[src/rtl/miriscv_arb_pkg.sv]
// rtl/miriscv_arb_pkg.sv - shared types and widths for the miriscv memory arbiter
package miriscv_arb_pkg;

  localparam int ARB_ADDR_W = 32;
  localparam int ARB_DATA_W = 32;
  localparam int ARB_BE_W   = ARB_DATA_W / 8;

  typedef enum logic {
    ARB_INSTR = 1'b0,
    ARB_DATA  = 1'b1
  } owner_e;

  typedef enum logic [1:0] {
    ARB_IDLE = 2'd0,
    ARB_REQ  = 2'd1,
    ARB_RESP = 2'd2
  } state_e;

  typedef struct packed {
    logic                  we;
    logic [ARB_BE_W-1:0]   be;
    logic [ARB_ADDR_W-1:0] addr;
    logic [ARB_DATA_W-1:0] wdata;
  } arb_slot_t;

  localparam int ARB_SLOT_W = $bits(arb_slot_t);

endpackage

[src/rtl/miriscv_arb_slot.sv]
// rtl/miriscv_arb_slot.sv - one-entry request capture register with full flag
// A load in the same cycle as a clear refills the slot, so back-to-back requests are not lost.
module miriscv_arb_slot
  import miriscv_arb_pkg::*;
(
  input  logic                  clk_i,
  input  logic                  arstn_i,
  input  logic                  load_i,
  input  logic                  clear_i,
  input  logic [ARB_SLOT_W-1:0] data_i,
  output logic                  full_o,
  output logic [ARB_SLOT_W-1:0] data_o,
  output logic                  viol_o
);

  logic                  full_q, full_d;
  logic [ARB_SLOT_W-1:0] data_q, data_d;
  logic                  accept;

  assign accept = load_i && (!full_q || clear_i);
  assign viol_o = load_i && full_q && !clear_i;

  always_comb begin
    full_d = full_q;
    data_d = data_q;
    if (clear_i) full_d = 1'b0;
    if (accept) begin
      full_d = 1'b1;
      data_d = data_i;
    end
  end

  always_ff @(posedge clk_i or negedge arstn_i) begin
    if (!arstn_i) begin
      full_q <= 1'b0;
      data_q <= '0;
    end else begin
      full_q <= full_d;
      data_q <= data_d;
    end
  end

  assign full_o = full_q;
  assign data_o = data_q;

endmodule

[src/rtl/miriscv_mem_arbiter.sv]
// rtl/miriscv_mem_arbiter.sv - serialises miriscv instr/data requests onto one req/gnt/rvalid memory port
// Optional MIRISCV_ARB_RR_EN: round-robin between the two slots instead of data-first priority.
module miriscv_mem_arbiter
  import miriscv_arb_pkg::*;
#(
  parameter int ADDR_W = ARB_ADDR_W,
  parameter int DATA_W = ARB_DATA_W
) (
  input  logic                clk_i,
  input  logic                arstn_i,
  input  logic                instr_req_i,
  input  logic [ADDR_W-1:0]   instr_addr_i,
  output logic                instr_rvalid_o,
  output logic [DATA_W-1:0]   instr_rdata_o,
  input  logic                data_req_i,
  input  logic                data_we_i,
  input  logic [DATA_W/8-1:0] data_be_i,
  input  logic [ADDR_W-1:0]   data_addr_i,
  input  logic [DATA_W-1:0]   data_wdata_i,
  output logic                data_rvalid_o,
  output logic [DATA_W-1:0]   data_rdata_o,
  output logic                mem_req_o,
  input  logic                mem_gnt_i,
  output logic                mem_we_o,
  output logic [DATA_W/8-1:0] mem_be_o,
  output logic [ADDR_W-1:0]   mem_addr_o,
  output logic [DATA_W-1:0]   mem_wdata_o,
  input  logic                mem_rvalid_i,
  input  logic [DATA_W-1:0]   mem_rdata_i
);

  arb_slot_t instr_in, data_in, instr_slot, data_slot, sel_slot;
  logic      instr_full, data_full, instr_viol, data_viol;
  logic      launch, resp_fire;
  state_e    state_q;
  owner_e    owner_q, win, sel;

  always_comb begin
    instr_in       = '0;
    instr_in.be    = '1;
    instr_in.addr  = instr_addr_i;
    data_in.we     = data_we_i;
    data_in.be     = data_be_i;
    data_in.addr   = data_addr_i;
    data_in.wdata  = data_wdata_i;
  end

  miriscv_arb_slot u_instr_slot (
    .clk_i   (clk_i),
    .arstn_i (arstn_i),
    .load_i  (instr_req_i),
    .clear_i (resp_fire && (owner_q == ARB_INSTR)),
    .data_i  (instr_in),
    .full_o  (instr_full),
    .data_o  (instr_slot),
    .viol_o  (instr_viol)
  );

  miriscv_arb_slot u_data_slot (
    .clk_i   (clk_i),
    .arstn_i (arstn_i),
    .load_i  (data_req_i),
    .clear_i (resp_fire && (owner_q == ARB_DATA)),
    .data_i  (data_in),
    .full_o  (data_full),
    .data_o  (data_slot),
    .viol_o  (data_viol)
  );

  assign launch    = (state_q == ARB_IDLE) && (instr_full || data_full);
  assign resp_fire = (state_q == ARB_RESP) && mem_rvalid_i;

`ifdef MIRISCV_ARB_RR_EN
  owner_e last_q;

  always_comb begin
    if (instr_full && data_full) win = (last_q == ARB_DATA) ? ARB_INSTR : ARB_DATA;
    else                         win = data_full ? ARB_DATA : ARB_INSTR;
  end

  always_ff @(posedge clk_i or negedge arstn_i) begin
    if (!arstn_i)    last_q <= ARB_DATA;
    else if (launch) last_q <= win;
  end
`else
  assign win = data_full ? ARB_DATA : ARB_INSTR;
`endif

  // The slots stay stable while full, so the memory fields are read straight from them.
  assign sel      = (state_q == ARB_IDLE) ? win : owner_q;
  assign sel_slot = (sel == ARB_DATA) ? data_slot : instr_slot;

  assign mem_req_o   = launch || (state_q == ARB_REQ);
  assign mem_we_o    = sel_slot.we;
  assign mem_be_o    = sel_slot.be;
  assign mem_addr_o  = sel_slot.addr;
  assign mem_wdata_o = sel_slot.wdata;

  assign instr_rvalid_o = resp_fire && (owner_q == ARB_INSTR);
  assign data_rvalid_o  = resp_fire && (owner_q == ARB_DATA);
  assign instr_rdata_o  = mem_rdata_i;
  assign data_rdata_o   = mem_rdata_i;

  always_ff @(posedge clk_i or negedge arstn_i) begin
    if (!arstn_i) begin
      state_q <= ARB_IDLE;
      owner_q <= ARB_INSTR;
    end else begin
      case (state_q)
        ARB_IDLE: if (launch) begin
          owner_q <= win;
          state_q <= mem_gnt_i ? ARB_RESP : ARB_REQ;
        end
        ARB_REQ:  if (mem_gnt_i) state_q <= ARB_RESP;
        ARB_RESP: if (mem_rvalid_i) state_q <= ARB_IDLE;
        default:  state_q <= ARB_IDLE;
      endcase
    end
  end

  always @(posedge clk_i) begin
    if (arstn_i) begin
      assert (!instr_viol) else $warning("instr request dropped: slot still occupied");
      assert (!data_viol) else $warning("data request dropped: slot still occupied");
    end
  end

endmodule

[config.mk]
export PLATFORM = asap7
export DESIGN_NAME = miriscv_mem_arbiter
export DESIGN_NICKNAME = d
export VERILOG_FILES = /design/src/rtl/miriscv_arb_pkg.sv /design/src/rtl/miriscv_arb_slot.sv /design/src/rtl/miriscv_mem_arbiter.sv
export SDC_FILE = /design/constraint.sdc
export NUM_CORES = 1
export LEC_CHECK = 0
export BUFFER_PORTS_ARGS = -buffer_cell BUFx2_ASAP7_75t_R
export CAP_MARGIN = 5
export CORE_MARGIN = 1
export CORE_UTILIZATION = 40
export CORNER = TC
export CTS_CLUSTER_DIAMETER = 40
export CTS_CLUSTER_SIZE = 16
export DETAILED_ROUTE_END_ITERATION = 8
export GPL_TIMING_DRIVEN = 0
export PLACE_DENSITY_LB_ADDON = 0.12
export SYNTH_ARGS = -nofsm -noshare
export SYNTH_HDL_FRONTEND = slang
export SYNTH_SLANG_ARGS = --single-unit
[constraint.sdc]
# times in ps, capacitances in fF
create_clock -name clk_i -period 240 [get_ports clk_i]
set_input_delay 48 -clock clk_i [delete_from_list [all_inputs] [get_ports clk_i]]
set_output_delay 48 -clock clk_i [all_outputs]
set_load 1 [all_outputs]
* After elaboration in Yosys (flattened, before gate mapping)
Index checks and enable logic that the tools add are counted.
** Cells by class
- Equal/unequal tests :: 5
- Multiplexer cells :: 12
- Bitwise operators :: 1
- Reduce and logical (&&, ||, !) cells :: 17
** Operators with widths (number)
- $mux W69 :: 1
- $mux W2 :: 4
- $logic_and A1 B1 Y1 :: 6
- $mux W1 :: 6
- $ne A2 B2 Y1 const B :: 3
- $pmux W2 S3 :: 1
- $logic_or A1 B1 Y1 :: 4
- $reduce_bool A2 Y1 :: 2
- $reduce_and A3 Y1 :: 1
- $eq A2 B1 Y1 const B :: 1
- $eq A2 B2 Y1 const B :: 1
- $logic_not A1 Y1 :: 2
- $logic_not A2 Y1 :: 1
- $reduce_and A2 Y1 :: 1
- $not A1 Y1 :: 1
** Storage, ports and cells
- Register bits :: 107
- Input port bits :: 139
- Output and inout bits :: 136
- Logic and storage cells :: 41

* Depth between registers and ports, before layout
Gate-level depths: netlist of the first run.
- Depth after elaboration :: 6
- Mapped depth :: 8
- Mapped depth without buffers :: 4

* Hierarchy
Synthesis of the first run repeated with hierarchy kept, for this count alone.
** Unflattened totals
- Cell total of the unflattened synthesis :: 873
- Area, all modules :: 114.978 um2
** Modules (own cells, without submodules)
- miriscv_arb_slot :: times used 2, cells each 314, area each 46.671 um2, seq. area each 26.536 um2
- miriscv_mem_arbiter :: times used 1, cells each 245, area each 21.637 um2, seq. area each 1.137 um2

* Worst setup path after synthesis of the first run
OpenSTA, ideal clock, no wires.
- Path type :: register to output
- Start point :: register state_q[1]
- End point :: output mem_addr_o[10]
- Data arrival time :: 219.4 ps
- Required time :: 192.0 ps
- Path slack :: -27.4 ps
- Cell stages (with the launch flop) :: 7
- Buffers on the path :: 2
- Cells stage by stage :: DFFASRHQNx1 > AND3x1 > AOI21x1 > BUFx2 > BUFx3 > NAND2x1 > OA21x2
** On the way
- Longest elaborated chain between the ends :: 3
** RTL lines
- from (decl) :: RTL line miriscv_mem_arbiter.sv:35 : state_e state_q;
- from (signal assigned) :: RTL line miriscv_mem_arbiter.sv:112 : state_q <= mem_gnt_i ? ARB_RESP : ARB_REQ;
- $logic_not A2 Y1 :: RTL line miriscv_mem_arbiter.sv:90 : assign sel = (state_q == ARB_IDLE) ? win : owner_q;
- $mux W1 :: RTL line miriscv_mem_arbiter.sv:90
- $mux W69 :: RTL line miriscv_mem_arbiter.sv:91 : assign sel_slot = (sel == ARB_DATA) ? data_slot : instr_slot;
- to (decl) :: RTL line miriscv_mem_arbiter.sv:26 : output logic [ADDR_W-1:0] mem_addr_o,
No other way between the ends.

* Worst setup path after layout of the first run
- Start point :: register state_q[1]
- End point :: output mem_addr_o[26]
Same word-level chain as after synthesis.

==> qor.csv, run 1 <==
metric,value,unit
nets,1188,
wire_per_inst,1.85,µm
hold_class,in2reg,
max_cap_violations,0,
wl_m3,927,µm
timing.critical_path.required,192,ps
skew,3.95,ps
power_frac_comb,48.6,%
insertedDiodeCount,0,
use_m2,21.5,%
p_switching,0.000720,W
die_area,269,µm²
wl_m2,776,µm
drive_gt1_share,47.2,%
swShare,31.9,%
critPathArrivalTime,299,ps
tns,-10744,ps
pwr-share-clk,12.8,%
clockRootBuffer,BUFx4,
crit_type,reg2out,
ioPinCount,275,
cts_tree,done,
dpl_cell_area,110,µm²
drtPass1Iterations,4,
yosys_warnings,1,
grt_max_degree,42,
place_ws,-42.6,ps
vias_per_cell,5.99,
cts_max_level,3,
failed_checks,setup timing,
crit_path_start,state_q[1],
syn-instance-count,648,
path_max_fanout,10,
dr_total_vias,6945,
synth_top_area_share,48.9,%
cts_sinks,107,
seqCellArea,40.6,µm²
reg2reg_from,state_q[0],
fin_area,119,µm²
startpoint_type,flop,
grt_util_m3,17.6,%
intPower,0.00153,W
tightest_slew,121,ps
drv_slew,0,
synth_area,82.9,µm²
cts_buffer_depth,2,
multi_input_area,29.8,µm²
synth.ff_latch_count,107,
fp.dieH,16.4,µm
dieWidth,16.4,µm
place_hpwl,1580,µm
seqPwrFrac,38.5,%
ys_seq_area_share,48.9,%
period_share,145,%
power_leakage,98.2,nW
grtUsagem4,4.70,%
cts_buffers,9,
start_util,40.4,%
grt_setup_unrepaired,yes,
grt_util_all_layers,9.68,%
power.density,18900,nW/µm²
status,finished with violations,
ant_nets,0,
fin_crit,347,ps
ys_types,18,
grt_first_pass_wirelength,3290,µm
path_clk_slew,29,ps
synth_area_leaders,"DFFASRHQNx1, AND3x1, AO21x1",
hold_viol_final,0,
gp_congestion,0.537,
wirelength,2150,µm
grt_pass1_vias,6752,
fillers,1235,
fmax,2880,MHz
areaGrowthSynthToFinish,43.7,%
wl_m4,276,µm
min_from,data_wdata_i[19],
portBuffers,240,
worstSkewPairLatency,65,ps
grt.busiest_layer,M2,
grt_remaining_overflow,0,
vdd.ir_drop.worst,4.73,mV
slew_headroom,62.1,%
critPathCaptureType,output port,
drc,0,
avgSynthCellArea,0.128,µm²
rows,53,
setup_viol,176,
r2r_slack,-46,ps
synth_top_area_cell,DFFASRHQNx1,
setup_ws,-107,ps
core,206,µm²
drt_iter0_markers,121,
## worst paths after layout
| check | to | cells after the start |
|---|---|---|
| worst max register to register | u_data_slot.data_o[33] | 8 |
| worst min register to register | u_instr_slot.data_o[64] | 1 |
| worst min-delay path | u_data_slot.data_o[19] | 3 |
| worst max-delay path | mem_addr_o[26] | 7 |
| min in group asynchronous | u_instr_slot.data_o[47] | 3 |
| max in group asynchronous | u_data_slot.data_o[20] | 5 |
## registers in the layout, summed over array words and instances, names as in the netlist
register,count
owner_q,1
state_q,2
u_data_slot.data_o,69
u_data_slot.full_o,1
u_instr_slot.data_o,33
u_instr_slot.full_o,1
## stage by stage
step	util (%)	std cells	total power [W]	hold slack [ps]
CTS	57.9	1159	0.00227	2.91
detailed placement	53.4	1102	0.00191	56.7
finish	58.0	1159	0.00225	8.96
floorplan	-	754	0.00158	26.8
global placement	53.0	1100	0.00190	56.9
global route	58.0	1159	0.00234	4.03
## per-layer routing
| layer | vias up | part of all wire, % |
|---|---|---|
| M3 | 481 | 43 |
| M4 | 167 | 13 |
| M5 | 0 | 7.7 |
| M2 | 3623 | 36 |
| M7 | - | 0 |
| M1 | 2674 | - |
| M6 | 0 | 0 |
## cells by family after synthesis
logic type,count (synthesis),share of synthesized area [%]
buf+inv,216,15.6
flops,107,48.9
simple gates,180,19.1
other cells,1,0.0527
compound gates,144,16.4
## synth_stat cells, drive strengths merged
master / instances
AND3: 103
AO21: 103
NOR2: 1
OAI21: 1
NAND2: 39
AO31: 1
OA21: 33
AO32: 1
DFFASRHQN: 107
TIEHI: 1
AND2: 37
AOI21: 5
BUF: 109
INV: 107
## layout by cell type, fill, tap and decap left out
cell	instances
AOI21x1	5
INVx1	105
OAI21x1	1
BUFx2	318
BUFx10	1
BUFx12f	8
AND2x4	2
NAND2x2	5
INVx3	1
OA21x2	33
INVx2	2
BUFx8	2
AO21x1	93
BUFx4f	5
TIEHIx1	107
AND3x1	103
BUFx16f	1
AO31x2	1
BUFx6f	47
DFFASRHQNx1	107
AND2x2	35
BUFx4	9
BUFx3	15
AO21x2	10
NAND2x1	34
BUFx24	1
NOR2x2	1
AO32x1	1
## timing repair
item,CTS,global route
resized for setup,117,9
endpoints found under the hold margin,34,1
cloned,15,0
setup endpoints to repair,171,176
hold buffers,2,1
pin swaps,82,31
setup buffers,26,2
## worst max-delay path, stage by stage, from the launching register on
cell,delay (ps)
DFFASRHQNx1,71
AND3x1,36
AOI21x1,18
BUFx6f,27
BUFx12f,22
NAND2x1,13
OA21x2,23
BUFx2,18
## power groups by stage
stage               Clock (W)  Sequential (W)  Combinational, W
floorplan                   0        0.000875          0.000707
global placement            0        0.000884           0.00102
detailed placement          0        0.000886           0.00102
CTS                  0.000293        0.000870           0.00111
global route         0.000307        0.000880           0.00116
finish               0.000290        0.000868           0.00110
## final cells by class
cell class / instances / area share [%]
Clock buffer: 14 / 1.36
Sequential cell: 107 / 34.0
Inverter: 107 / 3.95
Buffer: 106 / 8.48
Tap cell: 106 / 2.59
Clock inverter: 1 / 0.0612
Timing Repair Buffer: 287 / 20.6
Tie cell: 107 / 3.93
Multi-Input combinational cell: 324 / 25.0
Power figures use the tool's default switching activity.
==> inputs of run 2 (changes only) <==
Settings changed: CELL_PAD_IN_SITES_DETAIL_PLACEMENT from default to 0, CELL_PAD_IN_SITES_GLOBAL_PLACEMENT from default to 1, CORE_UTILIZATION 40 to 34.
==> qor.csv, run 2 (synthesis results as in run 1) <==
metric,value,unit
dr_total_vias,6801,
start_util,34.7,%
failed_checks,setup timing,
grt_remaining_overflow,0,
wl_m3,968,µm
nets,1177,
path_delay_family,flip-flops,
hold_viol_final,0,
path_buf_inv,3,
largest_reg_flops,69,
crit_type,reg2out,
timing.critical_path.required,192,ps
wl_m4,271,µm
highest_layer,M5,
drv_slew,0,
drc,0,
dieWidth,17.6,µm
power_leakage,93.4,nW
period_share,149,%
insertedDiodeCount,0,
cts_tree,done,
dp.cells,1110,
ant_nets,0,
clockRootBuffer,BUFx4,
fp.dieH,17.6,µm
critPathMaxStageDelay,78,ps
fin_crit,357,ps
wl_m2,843,µm
grt_pass1_vias,6460,
vias_per_cell,5.88,
power.density,19000,nW/µm²
grt_max_degree,44,
worstSkewPairLatency,67,ps
drt_iter0_markers,111,
wire_per_inst,1.94,µm
fin_util,49.2,%
dpl_cell_area,110,µm²
rows,57,
wirelength,2240,µm
path_cells,AND3x1 > AOI21x1 > BUFx6f > BUFx12f > NAND2x1 > OA21x2 > BUFx2,
cts_buffer_depth,2,
max_cap_violations,0,
status,finished with violations,
setup_viol,174,
place_hpwl,1660,µm
path_clk_slew,32,ps
die_area,310,µm²
drive_gt1_share,46.5,%
ioPinCount,275,
gp_congestion,0.523,
grt_setup_unrepaired,yes,
areaGrowthSynthToFinish,41.9,%
tightest_slew,99.7,ps
fin_cells,1157,
final_cell_mix,"BUFx2, DFFASRHQNx1, TIEHIx1, INVx1, AND3x1",
cts_max_level,3,
grt_util_all_layers,8.57,%
critPathCaptureType,output port,
fmax,2800,MHz
path_max_fanout,10,
final_common_cell,BUFx2,
grt_first_pass_wirelength,3300,µm
cts_buffers,9,
portBuffers,240,
critPathArrivalTime,309,ps
setup_ws,-117,ps
core,239,µm²
hold_class,in2reg,
slowest_stage,DFFASRHQNx1,
skew,4.89,ps
vdd.ir_drop.worst,5.64,mV
fin_area,118,µm²
startpoint_type,flop,
slew_headroom,68.8,%
cts_sinks,107,
drtPass1Iterations,4,
## run 2: cell types whose count changed in the layout (fill, tap and decap cells not counted), sizes merged
cell and change:
BUF -15, INV +3, NAND2 +2
## run 2: metal layers
layer,track usage [%],vias to the layer above
M1,-,2655
M2,19.2,3522
M3,15.4,452
M4,4.13,172
M5,3.85,0
M6,0,0
M7,0,-
## run 2: cell type report
class,count,area (µm²)
clock inverters,4,0.306
inverters,107,4.71
repair buffers,271,22.5
clock buffers,12,1.24
tie cells,107,4.68
multi-input cells,326,29.9
well taps,114,3.32
plain buffers,109,10.4
fillers,1468,122
flip-flops and latches,107,40.6
## run 2: worst min-delay path, cell delays in order
cell and delay [ps]:
BUFx2 15, AND3x1 14, AO21x1 17
## run 2: through the flow
| stage | hold slack [ps] | setup slack (ps) | power [W] | setup TNS, ps |
|---|---|---|---|---|
| global placement | 56.8 | -44.2 | 0.00191 | -5309 |
| floorplan | 26.8 | -8.88 | 0.00158 | -486 |
| finish | 7.06 | -117 | 0.00223 | -10772 |
| detailed placement | 56.9 | -44.1 | 0.00191 | -5302 |
| global route | 1.25 | -132 | 0.00233 | -12664 |
| CTS | 3.95 | -120 | 0.00225 | -11123 |
## run 2: power by group
part	leakage, nW	switching, W	internal, W
clock network	1.78	0.000177	0.0000974
registers	17.8	0.0000968	0.000773
logic	73.8	0.000456	0.000634
total	93.4	0.000729	0.00150
## run 2: timing repair
item,4_1_cts,5_1_grt
setup buffers,10,4
hold buffers,4,0
gates cloned,11,3
hold endpoints to repair,27,0
endpoints found under the setup margin,171,175
pin swaps,67,37
resized for setup,83,19
## run 2: worst paths after layout
kind / start / end / slack (ps) / cells after the start
max in group asynchronous: arstn_i / u_data_slot.data_o[17] / 124 / 4
hold / removal: instr_addr_i[17] / u_instr_slot.data_o[49] / 7 / 3
setup reg to reg: state_q[1] / u_data_slot.data_o[68] / -39 / 9
setup / recovery: state_q[0] / mem_addr_o[20] / -117 / 7
hold reg to reg: u_instr_slot.data_o[64] / u_instr_slot.data_o[64] / 55 / 1
min in group asynchronous: arstn_i / u_data_slot.data_o[50] / 17 / 3
==> inputs of run 3 (changes only) <==
Settings changed: RECOVER_POWER from default to 100.
==> qor.csv, run 3 (synthesis results as in run 1) <==
metric,value,unit
fin_cells,1157,
areaGrowthSynthToFinish,40.9,%
insertedDiodeCount,0,
startpoint_type,flop,
grt_pass1_vias,6460,
path_max_fanout,10,
cts_buffers,9,
final_cell_mix,"BUFx2, DFFASRHQNx1, TIEHIx1, INVx1, AND3x1",
setup_viol,174,
period_share,149,%
r2r-end,u_data_slot.data_o[58],
portBuffers,240,
wirelength,2250,µm
failed_checks,setup timing,
vias_per_cell,5.90,
setup_ws,-117,ps
nets,1177,
multi_input_area,29.9,µm²
clockRootBuffer,BUFx4,
critPathMaxStageDelay,79,ps
place_ws,-44.1,ps
fillers,1472,
max_cap_violations,0,
path_buf_inv,3,
ioPinCount,275,
dp.cells,1110,
fp.dieH,17.6,µm
cts_tree,done,
rows,57,
r2r_slack,-43,ps
power_leakage,92.0,nW
min_from,mem_rvalid_i,
drtPass1Iterations,4,
hold_end,state_q[1],
grt_max_degree,44,
seqCellArea,40.6,µm²
critPathArrivalTime,309,ps
grt_util_all_layers,8.57,%
dieWidth,17.6,µm
slowest_stage,DFFASRHQNx1,
place_hpwl,1660,µm
core,239,µm²
die_area,310,µm²
drive_gt1_share,46.5,%
status,finished with violations,
grt_setup_unrepaired,yes,
timing.critical_path.required,192,ps
critPathCaptureType,output port,
largest_reg_flops,69,
hold_viol_final,0,
wire_per_inst,1.94,µm
cts_max_level,3,
tightest_slew,200,ps
final_common_cell,BUFx2,
ant_nets,0,
r2r_cells,9,
path_delay_family,flip-flops,
path_clk_slew,31,ps
slew_headroom,37.4,%
hold_class,in2reg,
reg2reg_from,state_q[1],
vdd.ir_drop.worst,5.65,mV
drv_slew,0,
power.density,19100,nW/µm²
gp_congestion,0.523,
cts_sinks,107,
fin_crit,357,ps
worstSkewPairLatency,67,ps
skew,4.85,ps
drt_iter0_markers,113,
fmax,2800,MHz
crit_type,reg2out,
start_util,34.7,%
drc,0,
holdPathStages,3,
path_cells,AND3x1 > AOI21x1 > BUFx6f > BUFx12f > NAND2x1 > OA21x2 > BUFx2,
grt_first_pass_wirelength,3300,µm
grt_remaining_overflow,0,
dr_total_vias,6821,
cts_buffer_depth,2,
[run 3: cell type report]
type,instances,share of cell area (%)
timing repair buffer,271,18.6
buffer,109,8.93
tap,114,2.84
inverter,107,4.03
multi-input combinational,326,25.6
clock buffer,12,1.06
tie,107,4.00
sequential,107,34.7
clock inverter,4,0.262
[run 3: worst max path at each step]
stage	slack (ps)	endpoint	from	cells after the start
after global routing	-132	mem_wdata_o[7]	state_q[0]	6
after detailed placement	-44	mem_wdata_o[11]	state_q[0]	6
after global placement	-44	mem_wdata_o[11]	state_q[1]	6
after floorplan	-9	mem_addr_o[10]	state_q[1]	6
final	-117	mem_addr_o[20]	state_q[0]	7
after CTS	-120	mem_wdata_o[11]	state_q[0]	6
[run 3: worst register-to-register path, stage by stage, from the launching register on]
cell	delay, ps
DFFASRHQNx1	72
BUFx2	33
NOR2x1	15
AO21x1	22
BUFx6f	23
BUFx12f	20
BUFx12f	20
BUFx12f	21
AND3x1	24
AO21x1	17
[run 3: stage by stage]
| step | utilization, % | cell area [µm²] | hold WS [ps] | setup TNS [ps] | total power (W) |
|---|---|---|---|---|---|
| detailed placement | 46.0 | 110 | 56.9 | -5302 | 0.00191 |
| finish | 48.8 | 117 | 7.25 | -11056 | 0.00223 |
| global placement | 45.6 | 109 | 56.8 | -5309 | 0.00191 |
| floorplan | - | 88.4 | 26.8 | -486 | 0.00158 |
| global route | 48.8 | 117 | 1.25 | -12856 | 0.00232 |
| CTS | 48.6 | 116 | 3.95 | -11123 | 0.00225 |
[run 3: metal layers]
layer | GRT usage [%] | wire, µm | vias to the layer above
M7 | 0 | 0 | -
M6 | 0 | 0 | 0
M5 | 3.85 | 160 | 0
M4 | 4.13 | 273 | 172
M3 | 15.4 | 971 | 461
M2 | 19.2 | 841 | 3533
M1 | - | - | 2655
[run 3: timing repair]
item | in CTS | in global routing
hold endpoints to repair | 27 | 0
setup buffers | 10 | 4
gates cloned | 11 | 3
endpoints found under the setup margin | 171 | 175
pin swaps | 67 | 37
hold buffers | 4 | 0
gates resized for setup | 83 | 19
[run 3: power by group]
group | leakage, nW | internal, W | total, W | switching [W]
registers | 17.8 | 0.000773 | 0.000870 | 0.0000968
logic | 72.4 | 0.000630 | 0.00109 | 0.000456
clock network | 1.78 | 0.0000974 | 0.000273 | 0.000176
total | 92.0 | 0.00150 | 0.00223 | 0.000728
